<file path="src/rtl/sat_counter.sv">
// Up-counter that sticks at all-ones instead of wrapping; clr beats inc.
module sat_counter #(
   parameter int CNT_W = 16
) (
   input  logic             clk,
   input  logic             rst_l,
   input  logic             clr,
   input  logic             inc,
   output logic [CNT_W-1:0] count
);

   localparam logic [CNT_W-1:0] CNT_MAX = '1;

   always_ff @(posedge clk) begin
      if (!rst_l || clr) begin
         count <= '0;
      end else if (inc && (count != CNT_MAX)) begin
         count <= count + CNT_W'(1);
      end
   end

endmodule

</file>
<file path="config.mk">
export PLATFORM = asap7
export DESIGN_NAME = sat_counter
export DESIGN_NICKNAME = d
export VERILOG_FILES = /design/src/rtl/sat_counter.sv
export SDC_FILE = /design/constraint.sdc
export NUM_CORES = 1
export LEC_CHECK = 0
export ABC_AREA = 1
export BUFFER_PORTS_ARGS = -buffer_cell BUFx2_ASAP7_75t_R
export CORE_MARGIN = 0.5
export CORE_UTILIZATION = 60
export CORNER = BC
export CTS_CLUSTER_DIAMETER = 8
export DETAILED_ROUTE_END_ITERATION = 12
export GPL_TIMING_DRIVEN = 0
export PLACE_DENSITY = 0.91
export SYNTH_ARGS = -nofsm -noshare
export SYNTH_HDL_FRONTEND = slang
export SYNTH_SLANG_ARGS = --single-unit
</file>
<file path="constraint.sdc">
# times in ps, capacitances in fF
create_clock -name clk -period 480 [get_ports clk]
set_input_delay 0 -clock clk [delete_from_list [all_inputs] [get_ports clk]]
set_output_delay 0 -clock clk [all_outputs]
set_load 1 [all_outputs]
</file>
<file path="asap7_excerpts/config.mk">
# From asap7/config.mk (excerpt)
# The design's config.mk overrides what is set with ?=.
export DONT_USE_CELLS          = *x1p*_ASAP7* *xp*_ASAP7*
export DONT_USE_CELLS          += SDF* ICG*
export MIN_ROUTING_LAYER       ?= M2
export MIN_CLK_ROUTING_LAYER   ?= M4
export MAX_ROUTING_LAYER       ?= M7
</file>
<file path="asap7_excerpts/tech.lef">
# From asap7/lef/asap7_tech_1x_201209.lef (excerpt)
LAYER M1
  TYPE ROUTING ;
  DIRECTION VERTICAL ;
  PITCH 0.036 ;
  WIDTH 0.018 ;
END M1
LAYER M2
  TYPE ROUTING ;
  DIRECTION HORIZONTAL ;
  WIDTH 0.018 ;
  PITCH 0.045 0.036 ;
END M2
LAYER M3
  TYPE ROUTING ;
  DIRECTION VERTICAL ;
  PITCH 0.036 ;
  WIDTH 0.018 ;
END M3
LAYER M4
  TYPE ROUTING ;
  DIRECTION HORIZONTAL ;
  PITCH 0.048 ;
  WIDTH 0.024 ;
END M4
LAYER M5
  TYPE ROUTING ;
  DIRECTION VERTICAL ;
  PITCH 0.048 ;
  WIDTH 0.024 ;
END M5
LAYER M6
  TYPE ROUTING ;
  DIRECTION HORIZONTAL ;
  PITCH 0.064 ;
  WIDTH 0.032 ;
END M6
LAYER M7
  TYPE ROUTING ;
  DIRECTION VERTICAL ;
  PITCH 0.064 ;
  WIDTH 0.032 ;
  TYPE ROUTING ;
  DIRECTION VERTICAL ;
END M7
# From asap7/lef/asap7sc7p5t_28_R_1x_220121a.lef (excerpt)
SITE asap7sc7p5t
  CLASS CORE ;
  SIZE 0.054 BY 0.270 ;
END asap7sc7p5t
</file>
<file path="asap7_excerpts/setRC.tcl">
# From asap7/setRC.tcl (excerpt)
# Resistance in kohm and capacitance in fF, per um of wire. Final timing uses extracted values instead.
set_layer_rc -layer M2 -resistance 4.62311E-02 -capacitance 1.84542E-01
set_layer_rc -layer M3 -resistance 3.63251E-02 -capacitance 1.53955E-01
set_layer_rc -layer M4 -resistance 2.03083E-02 -capacitance 1.89434E-01
set_layer_rc -layer M5 -resistance 1.93005E-02 -capacitance 1.71593E-01
set_layer_rc -layer M6 -resistance 1.18619E-02 -capacitance 1.76146E-01
set_layer_rc -layer M7 -resistance 1.25311E-02 -capacitance 1.47030E-01
set_wire_rc -signal -resistance 3.23151E-02 -capacitance 1.73323E-01
set_wire_rc -clock -resistance 5.13971E-02 -capacitance 1.44549E-01
</file>
<file path="asap7_excerpts/cells.lib">
/* An excerpt, not the whole library; the values are those that the flow read. Cells: for some kinds
   of gate, the type with the most total area after synthesis. Some cells of the worst setup path
   after layout are included. Delay tables are given for some arcs of that path. All files have the
   units and conditions of the first. Everything else is left out. */
/* asap7/lib/NLDM/asap7sc7p5t_AO_RVT_FF_nldm_211120.lib.gz */
library (asap7sc7p5t_AO_RVT_FF_nldm_211120) {
  delay_model : table_lookup;
  capacitive_load_unit (1,ff);
  leakage_power_unit : "1pW";
  time_unit : "1ps";
  voltage_unit : "1V";
  input_threshold_pct_fall : 50;
  input_threshold_pct_rise : 50;
  nom_temperature : 0;
  nom_voltage : 0.77;
  output_threshold_pct_fall : 50;
  output_threshold_pct_rise : 50;
  slew_lower_threshold_pct_fall : 10;
  slew_lower_threshold_pct_rise : 10;
  slew_upper_threshold_pct_fall : 90;
  slew_upper_threshold_pct_rise : 90;
  operating_conditions (PVT_0P77V_0C) {
    process : 1;
    temperature : 0;
    voltage : 0.77;
  }
  cell (AOI21x1_ASAP7_75t_R) {
    area : 0.11664;
    leakage_power () {
      value : 80.7926;
    }
    pin (Y) {
      direction : output;
      function : "(!A1 * !B) + (!A2 * !B)";
    }
    pin (A1) {
      direction : input;
      capacitance : 1.23979;
      rise_capacitance : 1.22328;
      fall_capacitance : 1.23979;
    }
    pin (A2) {
      direction : input;
      capacitance : 1.08977;
      rise_capacitance : 1.08884;
      fall_capacitance : 1.08977;
    }
    pin (B) {
      direction : input;
      capacitance : 1.24162;
      rise_capacitance : 1.24162;
      fall_capacitance : 1.23913;
    }
  }
}
/* asap7/lib/NLDM/asap7sc7p5t_SIMPLE_RVT_FF_nldm_211120.lib.gz */
library (asap7sc7p5t_SIMPLE_RVT_FF_nldm_250407) {
  lu_table_template (delay_template_7x7) {
    variable_1 : input_net_transition;
    variable_2 : total_output_net_capacitance;
  }
  cell (AND2x4_ASAP7_75t_R) {
    area : 0.1458;
    pin (Y) {
      direction : output;
      function : "(A * B)";
      timing () {
        related_pin : "A";
        timing_sense : positive_unate;
        timing_type : combinational;
        cell_fall (delay_template_7x7) {
          index_1 ("5, 10, 20, 40, 80, 160, 320");
          index_2 ("2.88, 5.76, 11.52, 23.04, 46.08, 92.16, 184.32");
          values ( \
            "14.2719, 16.503, 20.3198, 27.2873, 40.8339, 67.7244, 121.445", \
            "15.9704, 18.202, 22.021, 29.0008, 42.5508, 69.4393, 123.17", \
            "19.2737, 21.5035, 25.3264, 32.3034, 45.8536, 72.7428, 126.48", \
            "24.3851, 26.717, 30.6194, 37.6596, 51.2071, 78.1241, 131.834", \
            "31.6507, 34.1595, 38.2088, 45.3328, 58.9173, 85.8292, 139.525", \
            "42.1479, 44.9063, 49.266, 56.5501, 70.1588, 97.037, 150.771", \
            "57.9601, 61.1127, 65.9182, 73.6044, 87.3246, 114.126, 167.777" \
          );
        }
      }
    }
    pin (A) {
      direction : input;
      capacitance : 1.12829;
      rise_capacitance : 1.12829;
      fall_capacitance : 1.10568;
    }
    pin (B) {
      direction : input;
      capacitance : 1.0873;
      rise_capacitance : 1.08537;
      fall_capacitance : 1.0873;
    }
  }
  cell (NAND2x1_ASAP7_75t_R) {
    area : 0.08748;
    cell_leakage_power : 73.0228;
    leakage_power () {
      value : 73.0228;
    }
    pin (Y) {
      direction : output;
      function : "(!A) + (!B)";
    }
    pin (A) {
      direction : input;
      capacitance : 1.07898;
      rise_capacitance : 1.07898;
      fall_capacitance : 1.04531;
    }
    pin (B) {
      direction : input;
      capacitance : 1.08055;
      rise_capacitance : 1.07894;
      fall_capacitance : 1.08055;
    }
  }
  cell (NOR2x1_ASAP7_75t_R) {
    area : 0.08748;
    cell_leakage_power : 45.8729;
    leakage_power () {
      value : 45.8729;
    }
    pin (Y) {
      direction : output;
      function : "(!A * !B)";
    }
    pin (A) {
      direction : input;
      capacitance : 1.08944;
      rise_capacitance : 1.05275;
      fall_capacitance : 1.08944;
    }
    pin (B) {
      direction : input;
      capacitance : 1.10419;
      rise_capacitance : 1.10419;
      fall_capacitance : 1.10223;
    }
  }
  cell (NOR2x2_ASAP7_75t_R) {
    area : 0.1458;
    pin (Y) {
      direction : output;
      function : "(!A * !B)";
      timing () {
        related_pin : "B";
        timing_sense : negative_unate;
        timing_type : combinational;
        cell_fall (delay_template_7x7) {
          index_1 ("5, 10, 20, 40, 80, 160, 320");
          index_2 ("1.44, 2.88, 5.76, 11.52, 23.04, 46.08, 92.16");
          values ( \
            "5.86813, 7.70801, 11.1926, 17.9782, 31.4243, 58.2218, 111.784", \
            "7.20706, 9.18673, 12.7118, 19.545, 33.0224, 59.8424, 113.377", \
            "8.93499, 11.553, 15.7468, 22.679, 36.2024, 63.0602, 116.682", \
            "11.2469, 14.6501, 20.1329, 28.7236, 42.6161, 69.531, 123.135", \
            "14.3224, 18.793, 26.023, 37.358, 54.6758, 82.4575, 136.105", \
            "18.4472, 24.3319, 33.7411, 48.7668, 71.5415, 106.529, 162.142", \
            "23.7494, 31.6237, 44.0818, 63.6772, 93.9787, 140.067, 210.148" \
          );
        }
      }
    }
    pin (A) {
      direction : input;
      capacitance : 2.10831;
      rise_capacitance : 2.03878;
      fall_capacitance : 2.10831;
    }
    pin (B) {
      direction : input;
      capacitance : 2.22658;
      rise_capacitance : 2.22658;
      fall_capacitance : 2.22236;
    }
  }
}
/* asap7/lib/NLDM/asap7sc7p5t_SEQ_RVT_FF_nldm_220123.lib */
library (asap7sc7p5t_SEQ_RVT_FF_nldm_220123) {
  lu_table_template (delay_template_7x7) {
    variable_1 : input_net_transition;
    variable_2 : total_output_net_capacitance;
  }
  cell (DFFHQNx1_ASAP7_75t_R) {
    area : 0.2916;
    leakage_power () {
      value : 150.698;
    }
    pin (QN) {
      direction : output;
      function : "IQN";
      timing () {
        related_pin : "CLK";
        timing_sense : non_unate;
        timing_type : rising_edge;
        cell_rise (delay_template_7x7) {
          index_1 ("5, 10, 20, 40, 80, 160, 320");
          index_2 ("0.72, 1.44, 2.88, 5.76, 11.52, 23.04, 46.08");
          values ( \
            "33.7549, 37.0862, 42.5329, 51.6495, 67.6078, 98.0141, 158.312", \
            "35.3278, 38.6193, 44.0722, 53.2093, 69.1807, 99.5755, 159.863", \
            "37.8917, 41.225, 46.6707, 55.7888, 71.7458, 102.15, 162.447", \
            "41.5975, 44.9369, 50.3807, 59.4977, 75.4545, 105.863, 166.15", \
            "46.4214, 49.7606, 55.2055, 64.3239, 80.2705, 110.691, 170.977", \
            "52.6827, 56.0193, 61.4665, 70.5944, 86.5556, 116.977, 177.287", \
            "60.1412, 63.481, 68.9239, 78.0464, 94.0076, 124.42, 184.711" \
          );
        }
      }
    }
    pin (CLK) {
      direction : input;
      capacitance : 0.52201;
      rise_capacitance : 0.517449;
      fall_capacitance : 0.52201;
    }
    pin (D) {
      direction : input;
      capacitance : 0.62135;
      rise_capacitance : 0.62135;
      fall_capacitance : 0.619256;
    }
    ff (IQN,IQNN) {
      clocked_on : "CLK";
      next_state : "!D";
    }
  }
}
</file>
# After elaboration in Yosys (flattened, before gate mapping)

Cells that the tools add are included.

Bits in registers: 16

Add/subtract/negate cells: 1
Equality and inequality tests: 1
Reduce and logical (&&, ||, !) cells: 3

Operators with widths:

| kind                                                             | count |
|---|---|
| 16-bit by 1-bit adder with 16-bit output (second input constant) | 1 |
| 16-bit inequality test (second input constant)                   | 1 |
| 1-bit logical AND                                                | 1 |
| 1-bit logical NOT                                                | 1 |
| 1-bit logical OR                                                 | 1 |

# Depth between registers and ports, before layout

Depth after elaboration: 2
Gate-level depth with buffers: 8

# Least setup slack after synthesis

No wires, ideal clock.

Path type: reg-to-reg
Start point: register count[9]
End point: register count[11]
Data arrival time: 160.2 ps
Slack: 304.4 ps
Cell stages (with the launch flop): 9
Buffers on the path: 1
Period minus slack after synthesis: 175.6 ps
Path through: DFFHQNx1 -> NOR2x2 -> NAND2x1 -> NOR2x2 -> NAND2x2 -> BUFx6f -> NAND2x2 -> AND2x4 -> NOR2x2

Cells in the longest elaborated chain, start to end: 2
Elaborated cells on any way between the ends: 3

RTL lines:

| item                                                                             | line | RTL |
|---|---|---|
| from (decl)                                                                      | 9    | `output logic [CNT_W-1:0] count` |
| from (signal assigned)                                                           | 18   | `count <= count + CNT_W'(1);` |
| branches (longest 2 deep; another with 16-bit by 1-bit adder with 16-bit output) | --   |  |

Parallel ways; which one is timed is not known.
A chain may end at the register's enable or synchronous reset.

# Worst setup path after layout

Ends and elaborated chain as after synthesis.

# Cells and area after synthesis, for the excerpt's cell types

Instances and area:

| library cell                  | count | area of all instances (um2) |
|---|---|---|
| DFFHQNx1                      | 16    | 4.666 |
| NOR2x1                        | 22    | 1.925 |
| AOI21x1                       | 10    | 1.166 |
| NAND2x1                       | 13    | 1.137 |
| NOR2x2                        | 7     | 1.021 |
| AND2x4                        | 2     | 0.292 |
| types not in the excerpt (15) | 64    | 5.876 |
| all cells                     | 134   | 16.082 |

# Worst setup path after layout, arc by arc

Loads are pin plus wire capacitance. Wire resistance can move a delay away from a plain table lookup.

Path type: reg-to-reg
Launch clock arrival: 31.4 ps

Arc by arc:

| library cell | timing arc | edge in and out | wire delay to the input (ps) | input slew (ps) | fanout | load (fF) | arc delay (ps) |
|---|---|---|---|---|---|---|---|
| DFFHQNx1     | CLK -> QN  | rise -> rise    | 0.0                          | 20.2            | 4      | 4.95      | 53.1 |
| NOR2x2       | B -> Y     | rise -> fall    | 0.4                          | 38.9            | 3      | 3.17      | 14.9 |
| NAND2x1      | A -> Y     | fall -> rise    | 0.2                          | 18.1            | 3      | 4.92      | 23.4 |
| NOR2x2       | B -> Y     | rise -> fall    | 0.2                          | 35.9            | 2      | 3.45      | 14.9 |
| NAND2x2      | B -> Y     | fall -> rise    | 0.2                          | 17.6            | 2      | 2.83      | 12.1 |
| BUFx6f       | A -> Y     | rise -> rise    | 0.2                          | 15.9            | 10     | 14.01     | 19.3 |
| NAND2x2      | A -> Y     | rise -> fall    | 1.4                          | 19.2            | 3      | 3.47      | 10.0 |
| AND2x4       | A -> Y     | fall -> fall    | 0.2                          | 16.5            | 1      | 2.17      | 17.5 |
| NOR2x2       | A -> Y     | fall -> rise    | 0.2                          | 7.0             | 1      | 0.70      | 6.3 |

Data arrival time: 206.0 ps
Required time: 505.1 ps
Slack: 299.1 ps

==> results.json <==
{
  "cp_max_fo": 10,
  "max_cap_viol_count": 0,
  "place_ws_ps": 296,
  "hold_viol": 0,
  "syn_inst": 134,
  "yosysSeqAreaShare": 0.290,
  "yosys_register_bits": 16,
  "clockBufferDepth": 2,
  "worstSetupStartpointType": "register",
  "largest_register_ffs": 16,
  "std_cell_rows": 19,
  "dieHeight_um": 6.18,
  "syn-num-nets": 138,
  "ctsHoldBuffers": 0,
  "fill_cells": 142,
  "status": "complete, no violations",
  "worstHoldEndpoint": "count[15]$_SDFFE_PP0P_",
  "hold_start": "clr",
  "ff2ff_path_depth": 8,
  "num_vias": 1076,
  "fin_crit_ps": 181,
  "skew_ps": 2.39,
  "cp.arrival_ps": 206,
  "core_um2": 26.3,
  "cts_buffers": 3,
  "dieArea_um2": 38.2,
  "yosysUniqueCellTypes": 21,
  "synth_largest_area_cell": "DFFHQNx1",
  "relSlewSlack": 0.847,
  "top_register": "count",
  "drt_pre_antenna_iters": 2,
  "n_antenna_cell": 0,
  "start_util": 0.611,
  "drive_above_1_share": 0.323,
  "max_freq_ghz": 5.53,
  "fin_nets": 161,
  "wire_per_inst_um": 1.27,
  "ant_nets": 0,
  "multi_input_area_um2": 10.0,
  "min_path_cells": 4,
  "post-route-util": 0.711,
  "gr-total-overflow": 0,
  "finalSetupViolCount": 0,
  "crit_path_end_kind": "register",
  "clk_latency_ps": 32,
  "dp_hpwl_um": 206,
  "avgSynthCellArea_um2": 0.120,
  "p_leak_uw": 0.0107,
  "r2r_slack_ps": 299,
  "ys.warnings.count": 1,
  "regArea_um2": 4.67,
  "tns_ps": 0,
  "max-vdd-ir-drop_uv": 1970,
  "reg.largest.list": "count (16)",
  "track_usage": 0.0913,
  "globalplace.congestion": 0.476,
  "netlist_top_cells_area": "DFFHQNx1 29%, NOR2x1 12%, AOI21x1 7.3%",
  "whs_ps": 0.687,
  "drc": 0,
  "rsz0062_at_grt": "no",
  "first_global_vias": 1079,
  "wl_m2_um": 95,
  "grt_max_degree": 11,
  "vias_per_cell": 5.58,
  "powerDensity_nw_per_um2": 4300,
  "portBuffers": 18,
  "clock_tree.root_cell": "BUFx2",
  "synth_area_um2": 16.1,
  "hold_path_class": "in -> reg",
  "cts_tree": "done",
  "m3_length_um": 133,
  "post_cts_resized": 0,
  "synth_top_area_share": 0.290,
  "drv_slew": 0,
  "first_iter_violations": 9,
  "area_delta_synth_final_pct": 16.4,
  "cts_max_level": 1,
  "timing.rr.start": "count[9]$_SDFFE_PP0P_",
  "route.m4.wl_um": 10,
  "worstSetupPathType": "reg -> reg",
  "cts.sinks": 16,
  "cts.reportedPaths.clkPinSlew_ps": 21,
  "postCtsSetupBuffers": 0,
  "worst_pin_slew_ps": 49.1,
  "layout_setup_ws_ps": 299,
  "crit_path_start": "count[9]$_SDFFE_PP0P_",
  "grt_pass1_wl_um": 434,
  "worstPathRequired_ps": 505,
  "ios": 20,
  "die_width_um": 6.18,
  "timing.final.crit_share": 0.377,
  "reg2reg_to": "count[11]$_SDFFE_PP0P_",
  "drt-total-wl_um": 245
}
## layout by cell type, fill, tap and decap left out, drive strengths merged, types with 3 or more instances in the layout
cell,n
AND2,5
AND3,5
AO21,3
AOI21,10
BUF,24
DFFHQN,16
INV,24
NAND2,19
NOR2,29
NOR3,3
OA21,4
OAI21,8
## report_power, final
group          internal, uW  switching, uW
Combinational          1.89           4.01
Clock                  8.56           15.6
Sequential             50.1          0.230
Total                  60.6           19.9
## through the flow
| step | cell area (um2) | std cells | power (uW) |
|---|---|---|---|
| 2_1_floorplan | 16.1 | 134 | 57.2 |
| 3_3_place_gp | 18.5 | 190 | 58.2 |
| 3_5_place_dp | 18.5 | 190 | 58.3 |
| 4_1_cts | 18.7 | 193 | 80.4 |
| 5_1_grt | 18.7 | 193 | 81.9 |
| 6_report | 18.7 | 193 | 80.4 |
## per-layer routing
| layer | GRT usage | part of all wire | vias up |
|---|---|---|---|
| M7 | 0 | 0 | - |
| M6 | 0 | 0 | 0 |
| M5 | 0.0229 | 0.024 | 0 |
| M4 | 0.0188 | 0.041 | 16 |
| M3 | 0.204 | 0.54 | 38 |
| M2 | 0.196 | 0.39 | 564 |
| M1 | - | - | 458 |
## how the worst max path moves through the flow
stage / endpoint / slack (ps) / cells past startpoint
detailed placement: count[11]$_SDFFE_PP0P_ / 296 / 8
CTS: count[11]$_SDFFE_PP0P_ / 299 / 8
global placement: count[11]$_SDFFE_PP0P_ / 298 / 8
finish: count[11]$_SDFFE_PP0P_ / 299 / 8
global route: count[11]$_SDFFE_PP0P_ / 292 / 8
floorplan: count[11]$_SDFFE_PP0P_ / 304 / 8
## layout make-up
cell class,count,share of cell area
timing repair buffer,18,0.0701
tap,38,0.0592
inverter,24,0.0576
multi-input combinational,91,0.537
sequential,16,0.249
buffer,3,0.0156
clock buffer,3,0.0117
## Yosys cell counts (all sizes together)
master  instances
NAND3           2
INV            24
OA21            4
AND3            5
DFFHQN         16
AO21            3
AOI211          1
AND2            5
AO31            1
AOI21          10
OAI21           8
OA211           1
BUF             3
NOR2           29
NOR3            3
NAND2          19
## cells by family (layout without fill, tap and decap cells)
family / Yosys count / after routing / share of synthesized area
AND/OR/NAND/NOR: 63 / 63 / 0.420
AO/OA/AOI/OAI: 28 / 28 / 0.205
buffers and inverters: 27 / 48 / 0.0852
flip-flops: 16 / 16 / 0.290
## worst max-delay path, stage by stage (launching register included)
cell and delay (ps):
DFFHQNx1 53, NOR2x2 15, NAND2x1 23, NOR2x2 15
NAND2x2 12, BUFx6f 19, NAND2x2 10, AND2x4 18
NOR2x2 6
Note: power is estimated with default switching activity, not from simulation.
